## config.mk

```make
export PLATFORM = asap7
export DESIGN_NAME = tick_gen
export DESIGN_NICKNAME = d
export VERILOG_FILES = /design/src/rtl/tick_gen.sv
export SDC_FILE = /design/constraint.sdc
export NUM_CORES = 1
export LEC_CHECK = 0
export BUFFER_PORTS_ARGS = -buffer_cell BUFx2_ASAP7_75t_R
export CELL_PAD_IN_SITES_DETAIL_PLACEMENT = 0
export CELL_PAD_IN_SITES_GLOBAL_PLACEMENT = 2
export CORE_MARGIN = 2
export CORE_UTILIZATION = 36
export CORNER = BC
export CTS_CLUSTER_DIAMETER = 8
export CTS_CLUSTER_SIZE = 16
export DETAILED_ROUTE_END_ITERATION = 8
export GPL_ROUTABILITY_DRIVEN = 0
export HOLD_SLACK_MARGIN = 6.0
export PLACE_DENSITY_LB_ADDON = 0.25
export SYNTH_ARGS = -nofsm -noshare
export SYNTH_HDL_FRONTEND = slang
export SYNTH_SLANG_ARGS = --single-unit
```

## constraint.sdc

```tcl
# times in ps, capacitances in fF
create_clock -name clk -period 270 [get_ports clk]
set_input_delay 0 -clock clk [delete_from_list [all_inputs] [get_ports clk]]
set_output_delay 0 -clock clk [all_outputs]
set_load 0.5 [all_outputs]
```

## src/rtl/tick_gen.sv

```systemverilog
// tick_gen: NUM_CH independent programmable square-wave generators.
// Each channel toggles clk_out every H clk cycles and pulses tick for one cycle after each toggle.
// Optional feature: define TICK_GEN_GRACEFUL_STOP_EN so that dropping enable lets a running high
// phase finish before the channel goes idle. Without the macro, dropping enable stops the channel
// at the next edge and forces clk_out low.
module tick_gen #(
    parameter int unsigned NUM_CH = 4,
    parameter int unsigned CNT_W  = 16
) (
    input  logic                      clk,
    input  logic                      rst_n,
    input  logic [NUM_CH-1:0]         enable,
    input  logic [NUM_CH*CNT_W-1:0]   half_period,
    output logic [NUM_CH-1:0]         clk_out,
    output logic [NUM_CH-1:0]         tick,
    output logic [NUM_CH-1:0]         active
);

    typedef enum logic [1:0] {
        ST_IDLE = 2'd0,
        ST_RUN  = 2'd1,
        ST_STOP = 2'd2
    } state_t;

    for (genvar i = 0; i < NUM_CH; i++) begin : g_ch
        state_t             state;
        logic [CNT_W-1:0]   cnt;
        logic [CNT_W-1:0]   shadow;
        logic               co_q;
        logic               tk_q;
        logic               act_q;
        logic [CNT_W-1:0]   h;
        logic               terminal;

        assign h        = half_period[i*CNT_W +: CNT_W];
        // Shadow is never zero outside IDLE, so shadow-1 cannot underflow while counting.
        assign terminal = (cnt == shadow - CNT_W'(1));

        assign clk_out[i] = co_q;
        assign tick[i]    = tk_q;
        assign active[i]  = act_q;

        // Per-channel state machine: counter, shadow half-period and registered outputs.
        always_ff @(posedge clk) begin
            if (!rst_n) begin
                state  <= ST_IDLE;
                cnt    <= '0;
                shadow <= '0;
                co_q   <= 1'b0;
                tk_q   <= 1'b0;
                act_q  <= 1'b0;
            end else begin
                tk_q <= 1'b0;
                case (state)
                    ST_IDLE: begin
                        cnt  <= '0;
                        co_q <= 1'b0;
                        if (enable[i] && (h != '0)) begin
                            state  <= ST_RUN;
                            shadow <= h;
                            act_q  <= 1'b1;
                        end
                    end
                    ST_RUN, ST_STOP: begin
`ifdef TICK_GEN_GRACEFUL_STOP_EN
                        if (!enable[i] && (state == ST_RUN) && !co_q) begin
                            // Low phase: nothing to finish, stop right away.
                            state <= ST_IDLE;
                            cnt   <= '0;
                            act_q <= 1'b0;
                        end else if (!terminal) begin
                            cnt   <= cnt + CNT_W'(1);
                            state <= enable[i] ? ST_RUN : ST_STOP;
                        end else if (!enable[i]) begin
                            // End of the high phase being drained: fall, pulse, stop.
                            state <= ST_IDLE;
                            cnt   <= '0;
                            co_q  <= 1'b0;
                            tk_q  <= 1'b1;
                            act_q <= 1'b0;
                        end else if (h == '0) begin
                            state <= ST_IDLE;
                            cnt   <= '0;
                            co_q  <= 1'b0;
                            tk_q  <= co_q;
                            act_q <= 1'b0;
                        end else begin
                            state  <= ST_RUN;
                            cnt    <= '0;
                            co_q   <= ~co_q;
                            tk_q   <= 1'b1;
                            shadow <= h;
                        end
`else
                        if (!enable[i]) begin
                            // Abrupt stop: may truncate a high phase, no tick.
                            state <= ST_IDLE;
                            cnt   <= '0;
                            co_q  <= 1'b0;
                            act_q <= 1'b0;
                        end else if (!terminal) begin
                            cnt <= cnt + CNT_W'(1);
                        end else if (h == '0) begin
                            state <= ST_IDLE;
                            cnt   <= '0;
                            co_q  <= 1'b0;
                            tk_q  <= co_q;
                            act_q <= 1'b0;
                        end else begin
                            cnt    <= '0;
                            co_q   <= ~co_q;
                            tk_q   <= 1'b1;
                            shadow <= h;
                        end
`endif
                    end
                    default: begin
                        state <= ST_IDLE;
                        cnt   <= '0;
                        co_q  <= 1'b0;
                        act_q <= 1'b0;
                    end
                endcase
            end
        end
    end

endmodule
```

==> flow_summary_export.csv, run 1 <==
group,metric,value,unit
route,wl_m3,1.26,mm
power_and_ir_drop,leakage,0.119,uW
global_routing,overflow,0,
floorplanning,coreArea,343,um^2
power_and_ir_drop,vdd_ir_drop_max,4.69,mV
worst_setup_path,critPathMaxStageDelay,41,ps
power_and_ir_drop,power.switching,566,uW
synthesis,yosysMostFrequentCell,"AND2x2",
route,drt_iter0_drc,241,
layout,regArea,40.9,um^2
sta,drv_slew,0,
clocking,htree_levels,4,
synthesis,yosysWarningCount,1,
worst_setup_path,reg2reg_slack,8,ps
global_routing,grtUsageTotal,6.50,%
synthesis,avgSynthCellArea,0.125,um^2
sta,tns,0,ps
clocking,cts-root-buf,"BUFx4",
synthesis,synth.distinct_cells,38,
sta,setup_ws,7.74,ps
sta,max_freq,3810,MHz
synthesis,yosys.area.top_type_share,32.1,%
synthesis,async_reset_ff_share,0,%
global_routing,grt_pass1_vias,9290,
synthesis,synth_seq_cells,140,
worst_setup_path,crit_chain,"AND4x2, BUFx6f, AND3x1, XNOR2x2, OA211x2, AND4x2, NOR2x1, BUFx6f, OR2x2, BUFx2",
synthesis,seq_area_frac_synth,32.1,%
route,wl_m2,1.22,mm
clocking,clkLatencyLatePin,64,ps
worst_setup_path,path_max_fanout,17,
worst_setup_path,cp-start-kind,"flop",
global_routing,grt_max_degree,35,
clocking,numClockSinks,140,
power_and_ir_drop,p_per_area,14400,mW/mm^2
sta,grt_setup_unrepaired,"false",
sta,skew,4.94,ps
worst_setup_path,reg2reg_from,"g_ch[1].shadow[3]",
placed_design,io_buffers,81,
synthesis,yosys-top-cells-count,"AND2x2, DFFHQNx1, INVx1",
route,num_vias,9752,
worst_setup_path,critPathCaptureType,"flop",
power_and_ir_drop,p_comb_share,22.5,%
sta,setup_viol,0,
sta,hold_viol,0,
power_and_ir_drop,seq_power_share,35.6,%
layout,drive_gt1_share,58.0,%
route,ant_nets,0,
synthesis,syn-instance-count,1014,
layout,syn_to_final_growth,28.4,%
clocking,cts_buffers,17,
floorplanning,start_util,37.0,%
placed_design,pre_cts_slack,6.23,ps
min_path,min_path_type,"primary input to flop",
synthesis,syn_area,127,um^2
clocking,cts_tree,"done",
route,drc,0,
clocking,clk_path_buf_depth,2,
route,drt_first_pass_iters,4,
synthesis,synth_flop_cell,"DFFHQNx1",
power_and_ir_drop,p_int,1790,uW
floorplanning,dieWidth,22.8,um
power_and_ir_drop,swShare,24.1,%
layout,nets,1431,
min_path,hold_path_startpoint,"half_period[36]",
clocking,cts_resized,0,
run_status,outcome,"finished, final reports clean",
route,wl_m4,165,um
worst_setup_path,required,327,ps
worst_setup_path,cp.arrival,319,ps
layout,diodes,0,
synthesis,syn_nets,1084,
min_path,hold_end,"g_ch[2].shadow[4]",
route,wire_per_inst,1.81,um
route,via_per_inst,6.46,
worst_setup_path,cp_top_family,"simple AND/OR/NAND/NOR gates",
min_path,holdPathStages,7,
placed_design,dp_hpwl,2.00,mm
route,wl,2.73,mm
floorplanning,placementRows,68,
worst_setup_path,cp_num_buf_inv,3,
worst_setup_path,slowest_stage,"DFFHQNx1",
sta,period_minus_slack,262,ps
worst_setup_path,path_depth,10,
clocking,clk_pin_slew_worst_paths,12,ps
sta,worstMarginPinSlew,72.9,ps
synthesis,yosys.area.top_type,"DFFHQNx1",
sta,slew_headroom,77.2,%
power_and_ir_drop,pwr-share-clk,41.9,%
global_routing,grt_pass1_wl,4.43,mm
floorplanning,ios,82,
sta,period_share,97.1,%
worst_setup_path,rr_worst_depth,10,
worst_setup_path,crit_type,"flop to flop",
layout,num-fill-cells,1736,
power_and_ir_drop,power,2350,uW
synthesis,synth_area_leaders,"DFFHQNx1, AND2x2, XOR2x2",
run,cap_violations,0,
layout,multi_input_area,77.4,um^2
worst_setup_path,worstReg2RegEnd,"g_ch[1].state[0]",
floorplanning,die-height,22.8,um
floorplanning,dieArea,519,um^2
layout,fin_util,47.5,%
-- through the flow --
step	hold WS, ps	cell area, um^2	instances
floorplan	13.3	127	1014
global placement	28.0	141	1264
detailed placement	28.7	141	1264
CTS	6.11	163	1507
global route	7.25	163	1509
finish	9.82	163	1509
-- per-layer routing --
layer / vias to the layer above / share of wire, % / GRT usage (%)
M7: - / 0 / 0
M6: 0 / 0 / 0
M5: 0 / 3.0 / 1.79
M4: 64 / 6.0 / 2.09
M3: 302 / 46 / 12.4
M2: 5215 / 45 / 15.3
M1: 4171 / - / -
-- state kept, by name, summed over array words and instances, names as in the netlist --
name and count:
g_ch.cnt 64, g_ch.shadow 64, g_ch.co_q 4, g_ch.state 4
g_ch.tk_q 4
-- worst max path at each step --
stage,start,endpoint,slack (ps)
finish,g_ch[1].shadow[3],g_ch[1].state[0],8
global route,g_ch[1].shadow[3],g_ch[1].state[0],2
CTS,g_ch[0].shadow[3],g_ch[0].shadow[1],6
detailed placement,g_ch[3].shadow[0],g_ch[3].shadow[14],6
global placement,g_ch[0].shadow[3],g_ch[0].shadow[0],9
floorplan,g_ch[3].cnt[1],g_ch[3].cnt[15],0.5
-- layout make-up --
type                       count  area share (%)
timing repair buffer         388            18.6
clock inverter                 3           0.179
tap                          136            2.43
multi-input combinational    720            47.4
inverter                      94            2.52
clock buffer                  28            3.77
sequential                   140            25.1
-- kinds of logic (layout without fill, tap and decap cells) --
kind of cell | Yosys count | after routing | synth area share, %
xor gates and xnor gates | 99 | 99 | 12.5
DFF | 140 | 140 | 32.1
and+or+nand+nor | 443 | 443 | 32.9
AOI/OAI and AO/OA | 176 | 176 | 15.1
adders and majority gates | 2 | 2 | 0.207
buffers and inverters | 154 | 513 | 7.15
-- repair_timing --
item / 4_1_cts / 5_1_grt
setup endpoints to repair: 0 / 9
hold buffers: 212 / 0
endpoints found under the hold margin: 138 / 0
setup buffers: 0 / 2
-- cells in the final DEF, fill, tap and decap left out, types with 20 or more instances in the layout --
master    instances
AND2x2          143
AND3x1           84
AND4x1           42
AO21x1           50
AO21x2           20
BUFx2           294
BUFx3            84
DFFHQNx1        137
INVx1            94
NAND2x1          41
OA211x2          59
OR2x2            26
OR3x1            32
OR4x1            20
XNOR2x2          47
XOR2x2           50
-- worst min-delay path, stage by stage --
cell and delay (ps):
BUFx2 10, BUFx2 12, BUFx2 12, BUFx2 12, AND2x2 13, BUFx2 12
AO21x1 13
-- power by group through the flow --
| stage | Sequential, uW | Clock [uW] | Combinational, uW |
|---|---|---|---|
| 2_1_floorplan | 868 | 0 | 372 |
| 3_3_place_gp | 862 | 0 | 463 |
| 4_1_cts | 838 | 998 | 528 |
| 6_report | 837 | 986 | 529 |
| 5_1_grt | 838 | 1020 | 553 |
| 3_5_place_dp | 861 | 0 | 463 |
Power figures use the tool's default switching activity.
==> inputs of run 2 (changes only) <==
CORE_UTILIZATION = 43   (was 36)
PLACE_DENSITY = 0.94   (was default)
PLACE_DENSITY_LB_ADDON = default   (was 0.25)
clock period = 330 ps   (was 270 ps; I/O delays follow)
==> flow_summary_export.csv, run 2 (synthesis gave the netlist of run 1 again) <==
group,metric,value,unit
global_routing,grtUsageTotal,6.74,%
sta,holdWs,6.85,ps
worst_setup_path,critPathCaptureType,"flop",
sta,period_share,92.5,%
worst_setup_path,reg2reg_from,"g_ch[1].shadow[2]",
route,wl_m2,1.04,mm
sta,drv_slew,0,
layout,top_regs,"g_ch.cnt x64, g_ch.shadow x64",
route,wl_m3,1.25,mm
sta,hold_viol,0,
clocking,cts_resized,0,
sta,grt_setup_unrepaired,"false",
route,ant_nets,0,
sta,slew_headroom,69.0,%
run,cap_violations,0,
placed_design,dp_hpwl,1.78,mm
min_path,hold_path_startpoint,"rst_n",
worst_setup_path,crit_type,"flop to flop",
sta,setup_viol,0,
clocking,clk_pin_slew_worst_paths,15,ps
worst_setup_path,reg2reg_slack,25,ps
clocking,htree_levels,4,
clocking,cts_setup_buffers,0,
route,drc,0,
worst_setup_path,cp.arrival,365,ps
min_path,holdPathStages,4,
route,drt_iter0_drc,237,
clocking,cts-root-buf,"BUFx4",
floorplanning,ios,82,
clocking,cts_hold_buf,198,
layout,mostFrequentLayoutCells,"BUFx2, AND2x2, DFFHQNx1, INVx1, AND3x1",
worst_setup_path,crit_chain,"AND4x2, AND5x1, XNOR2x2, AND4x1, AND4x2, NOR2x1, OR2x2, BUFx2",
clocking,cts_buffers,17,
min_path,hold_end,"g_ch[2].shadow[12]",
floorplanning,die-height,21.2,um
global_routing,grt_pass1_wl,4.14,mm
sta,period_minus_slack,305,ps
worst_setup_path,crit_top_cell,"AND4x2",
sta,max_freq,3280,MHz
clocking,clkLatencyLatePin,65,ps
layout,diodes,0,
route,wl_m4,154,um
floorplanning,dieWidth,21.2,um
global_routing,overflow,0,
worst_setup_path,path_max_fanout,17,
placed_design,io_buffers,81,
floorplanning,coreArea,291,um^2
layout,nets,1339,
worst_setup_path,critPathMaxStageDelay,49,ps
route,num_vias,9482,
worst_setup_path,worstReg2RegEnd,"g_ch[1].state[0]",
floorplanning,placementRows,63,
worst_setup_path,slowest_stage,"DFFHQNx1",
power_and_ir_drop,vdd_ir_drop_max,4.27,mV
route,wire_per_inst,1.79,um
clocking,cts_tree,"done",
sta,worstMarginPinSlew,99.1,ps
clocking,clk_path_buf_depth,2,
power_and_ir_drop,leakage,0.106,uW
layout,num-fill-cells,1481,
sta,skew,5.33,ps
worst_setup_path,cp_top_family,"simple AND/OR/NAND/NOR gates",
layout,syn_to_final_growth,21.0,%
worst_setup_path,cp_num_buf_inv,1,
layout,drive_gt1_share,54.5,%
global_routing,grt_pass1_vias,9076,
worst_setup_path,rr_worst_depth,8,
route,via_per_inst,6.73,
min_path,min_path_type,"primary input to flop",
power_and_ir_drop,p_per_area,11800,mW/mm^2
sta,tns,0,ps
floorplanning,start_util,43.6,%
clocking,numClockSinks,140,
layout,mostFrequentLayoutCell,"BUFx2",
route,drt_first_pass_iters,4,
run_status,outcome,"finished, final reports clean",
floorplanning,dieArea,449,um^2
worst_setup_path,required,390,ps
worst_setup_path,cp-start-kind,"flop",
global_routing,grt_max_degree,43,
route,wl,2.52,mm
-- run 2: cell types whose count changed in the layout (fill, tap and decap cells not counted), sizes merged --
| cell | before | now |
|---|---|---|
| CKINVDC | 0 | 1 |
| INV | 97 | 101 |
| BUF | 416 | 320 |
-- run 2: cell type report --
type / instances / area, um^2 / area share [%]
clock buffers: 24 / 5.06 / 3.29
clock inverters: 8 / 0.991 / 0.645
inverters: 94 / 4.11 / 2.68
multi-input cells: 720 / 77.1 / 50.2
flip-flops and latches: 140 / 40.8 / 26.6
well taps: 126 / 3.67 / 2.39
repair buffers: 296 / 21.9 / 14.2
-- run 2: worst register-to-register path: cells and delay by family, from the launching register on --
family        cells  stage delay (ps)
buf+inv           1               13
xor+xnor          1               22
simple gates      6              219
flops             1               49
-- run 2: power by group --
part | leakage, uW | switching (uW) | internal, uW
Combinational | 0.0781 | 149 | 233
Sequential | 0.0229 | 32.3 | 667
Clock | 0.00545 | 288 | 446
Total | 0.106 | 469 | 1350
-- run 2: worst max-delay path by stage --
stage | startpoint | end | slack, ps | depth (start not counted)
2_1_floorplan | g_ch[2].shadow[0] | g_ch[2].shadow[10] | 46 | 8
6_report | g_ch[1].shadow[2] | g_ch[1].state[0] | 25 | 8
3_5_place_dp | g_ch[1].shadow[2] | g_ch[1].cnt[1] | 30 | 7
4_1_cts | g_ch[1].shadow[2] | g_ch[1].state[0] | 24 | 8
5_1_grt | g_ch[1].shadow[2] | g_ch[1].state[0] | 13 | 8
3_3_place_gp | g_ch[1].shadow[1] | g_ch[1].cnt[1] | 31 | 7
-- run 2: metrics by stage --
stage	total power [uW]	area, um^2	std cells	setup WS (ps)	utilization [%]
after floorplan	1010	127	1014	46.4	-
after global placement	1050	133	1177	30.5	45.7
after detailed placement	1050	133	1177	29.6	45.7
after CTS	1820	154	1407	24.2	52.7
after global routing	1860	154	1408	12.5	52.8
final	1810	154	1408	24.8	52.8
-- run 2: layer usage --
| layer | vias to the layer above | part of all wire (%) | GRT usage [%] |
|---|---|---|---|
| M7 | - | 0.079 | 0.0498 |
| M6 | 2 | 0.079 | 0.0541 |
| M5 | 2 | 3.1 | 1.97 |
| M4 | 78 | 6.1 | 2.24 |
| M3 | 334 | 49 | 13.8 |
| M2 | 5076 | 41 | 14.6 |
| M1 | 3990 | - | - |
==> inputs of run 3 (changes only) <==
ABC_AREA = 1   (was default)
CORE_UTILIZATION = 44   (was 43)
PLACE_DENSITY = 0.95   (was 0.94)
==> flow_summary_export.csv, run 3 <==
group,metric,value,unit
run_status,outcome,"finished, final reports clean",
floorplanning,die-height,23.1,um
sta,slew_headroom,52.3,%
synthesis,yosys.area.top_type,"DFFHQNx1",
clocking,cts_tree,"done",
worst_setup_path,startpoint,"g_ch[2].shadow[1]",
placed_design,pre_cts_slack,26.3,ps
synthesis,async_reset_ff_share,0,%
global_routing,grt_pass1_vias,11600,
sta,max_freq,3130,MHz
route,drt_first_pass_iters,4,
global_routing,overflow,0,
synthesis,synth_seq_cells,140,
worst_setup_path,reg2reg_slack,10,ps
synthesis,yosysMostFrequentCell,"INVx1",
route,via_per_inst,6.33,
synthesis,yosys-top-cells-count,"INVx1, NAND2x1, DFFHQNx1",
floorplanning,coreArea,360,um^2
layout,top_regs,"g_ch.cnt x64, g_ch.shadow x64",
route,num_vias,12000,
worst_setup_path,worstReg2RegEnd,"g_ch[2].shadow[12]",
route,wl,3.38,mm
placed_design,place_area,169,um^2
layout,nets,1817,
layout,diodes,0,
synthesis,avgSynthCellArea,0.122,um^2
layout,final_cells,1900,
route,drt_iter0_drc,154,
clocking,clk_path_buf_depth,2,
global_routing,grt_pass1_wl,5.42,mm
sta,worstMarginPinSlew,153,ps
power_and_ir_drop,leakage,0.130,uW
route,wire_per_inst,1.78,um
synthesis,synth.distinct_cells,33,
synthesis,seq_area_frac_synth,25.3,%
placed_design,io_buffers,81,
worst_setup_path,critPathCaptureType,"flop",
global_routing,grt_max_degree,34,
synthesis,syn_nets,1396,
worst_setup_path,reg2reg_from,"g_ch[2].shadow[1]",
synthesis,syn_area,161,um^2
layout,final_cell_area,201,um^2
synthesis,syn-instance-count,1326,
worst_setup_path,rr_worst_depth,16,
sta,tns,0,ps
power_and_ir_drop,p_per_area,10700,mW/mm^2
floorplanning,start_util,44.7,%
run,cap_violations,0,
synthesis,synth_area_leaders,"DFFHQNx1, NAND2x1, NAND3x1",
sta,period_share,96.9,%
floorplanning,ios,82,
global_routing,grtUsageTotal,7.61,%
worst_setup_path,cp_top_family,"simple AND/OR/NAND/NOR gates",
clocking,clk_pin_slew_worst_paths,13,ps
worst_setup_path,crit_top_cell,"NAND2x2",
clocking,cts_buffers,17,
min_path,hold_end,"g_ch[1].shadow[11]",
min_path,holdPathStages,7,
worst_setup_path,required,389,ps
worst_setup_path,critPathMaxStageDelay,47,ps
route,drc,0,
min_path,hold_path_startpoint,"half_period[27]",
floorplanning,dieArea,535,um^2
synthesis,yosys.area.top_type_share,25.3,%
sta,period_minus_slack,320,ps
worst_setup_path,cp-start-kind,"flop",
clocking,htree_levels,4,
synthesis,yosysWarningCount,1,
power_and_ir_drop,power,2140,uW
power_and_ir_drop,vdd_ir_drop_max,4.89,mV
worst_setup_path,path_max_fanout,12,
layout,drive_gt1_share,38.9,%
min_path,min_path_type,"primary input to flop",
worst_setup_path,crit_chain,"NAND2x2, NOR2x2, NAND2x2, NOR2x2, NAND2x2, XOR2x2, NAND2x1, INVx1, NOR2x1, NAND2x1, OAI21x1, BUFx6f, NAND3x1, BUFx2, AOI21x1, BUFx2",
worst_setup_path,slowest_stage,"DFFHQNx1",
clocking,clkLatencyLatePin,64,ps
worst_setup_path,cp.arrival,379,ps
clocking,numClockSinks,140,
sta,skew,4.19,ps
floorplanning,dieWidth,23.1,um
clocking,cts-root-buf,"BUFx4",
sta,setup_ws,10.3,ps
worst_setup_path,crit_type,"flop to flop",
sta,hold_viol,0,
layout,mostFrequentLayoutCells,"BUFx2, INVx1, NAND2x1, DFFHQNx1, NOR2x1",
placed_design,dp_hpwl,2.45,mm
sta,setup_viol,0,
sta,drv_slew,0,
layout,syn_to_final_growth,24.6,%
synthesis,synth_flop_cell,"DFFHQNx1",
placed_design,place_inst,1514,
route,ant_nets,0,
worst_setup_path,cp_num_buf_inv,4,
layout,mostFrequentLayoutCell,"BUFx2",
floorplanning,placementRows,70,
## run 3: changes by cell type in the layout (fill, tap and decap cells not counted), sizes merged, moves of 31 or more
| cell | previous run | this run |
|---|---|---|
| XNOR2 | 49 | 18 |
| INV | 101 | 198 |
| OAI21 | 16 | 114 |
| AND3 | 84 | 37 |
| AND2 | 143 | 51 |
| AO21 | 70 | 14 |
| NOR2 | 14 | 144 |
| OA211 | 59 | 0 |
| NAND2 | 42 | 185 |
| BUF | 320 | 482 |
| NOR3 | 7 | 40 |
| NAND3 | 4 | 88 |
| AOI21 | 5 | 92 |
| XOR2 | 50 | 82 |
## run 3: how the worst max path moves through the flow
stage | endpoint | slack, ps | depth (start not counted)
4_1_cts | g_ch[0].shadow[15] | 6 | 13
5_1_grt | g_ch[2].shadow[11] | -0.3 | 16
3_5_place_dp | g_ch[3].cnt[11] | 26 | 12
2_1_floorplan | g_ch[2].cnt[10] | 46 | 14
6_report | g_ch[2].shadow[12] | 10 | 16
3_3_place_gp | g_ch[3].cnt[11] | 28 | 12
## run 3: report_power, final
group | total (uW) | internal [uW] | switching (uW)
Combinational | 697 | 316 | 380
Clock | 755 | 478 | 277
Sequential | 690 | 663 | 26.4
Total | 2140 | 1460 | 683
## run 3: tightest hold or removal path, delay by kind of cell
kind / cells / cell delay (ps)
AO/OA/AOI/OAI: 1 / 6
buffers and inverters: 5 / 66
AND/OR/NAND/NOR: 1 / 9
## run 3: routing by layer
metal	part of all wire (%)	up-vias	wire length (um)	global-route usage (%)
M3	52	418	1760	16.7
M2	39	6430	1320	16.1
M4	5.7	89	191	1.78
M1	-	5094	-	-
M6	0.059	2	2	0
M5	3.1	2	104	1.99
M7	0.089	-	3	0
## run 3: stage by stage
| stage | utilization, % | hold WS [ps] |
|---|---|---|
| after floorplan | - | 3.12 |
| after detailed placement | 46.8 | 19.8 |
| after global routing | 55.8 | 6.76 |
| after CTS | 54.8 | -0.532 |
| after global placement | 46.8 | 19.7 |
| final | 55.8 | 6.61 |
## run 3: cell families after synthesis
group	after synthesis	synth area share (%)
compound gates	233	16.6
xor+xnor	100	9.96
buf+inv	246	8.07
flops	140	25.3
simple gates	607	40.0
## run 3: layout make-up
| cell class | count | area (um^2) |
|---|---|---|
| multi-input cells | 940 | 107 |
| clock buffers | 27 | 5.55 |
| clock inverters | 5 | 0.423 |
| repair buffers | 455 | 34.0 |
| inverters | 193 | 8.50 |
| flip-flops and latches | 140 | 40.9 |
| well taps | 140 | 4.08 |
| fillers | 1844 | 159 |
## run 3: what timing repair did
item / in CTS / in global routing
hold buffers: 310 / 33
endpoints found under the setup margin: 0 / 51
setup buffers: 0 / 11
hold endpoints to repair: 127 / 33
resized for setup: 0 / 6
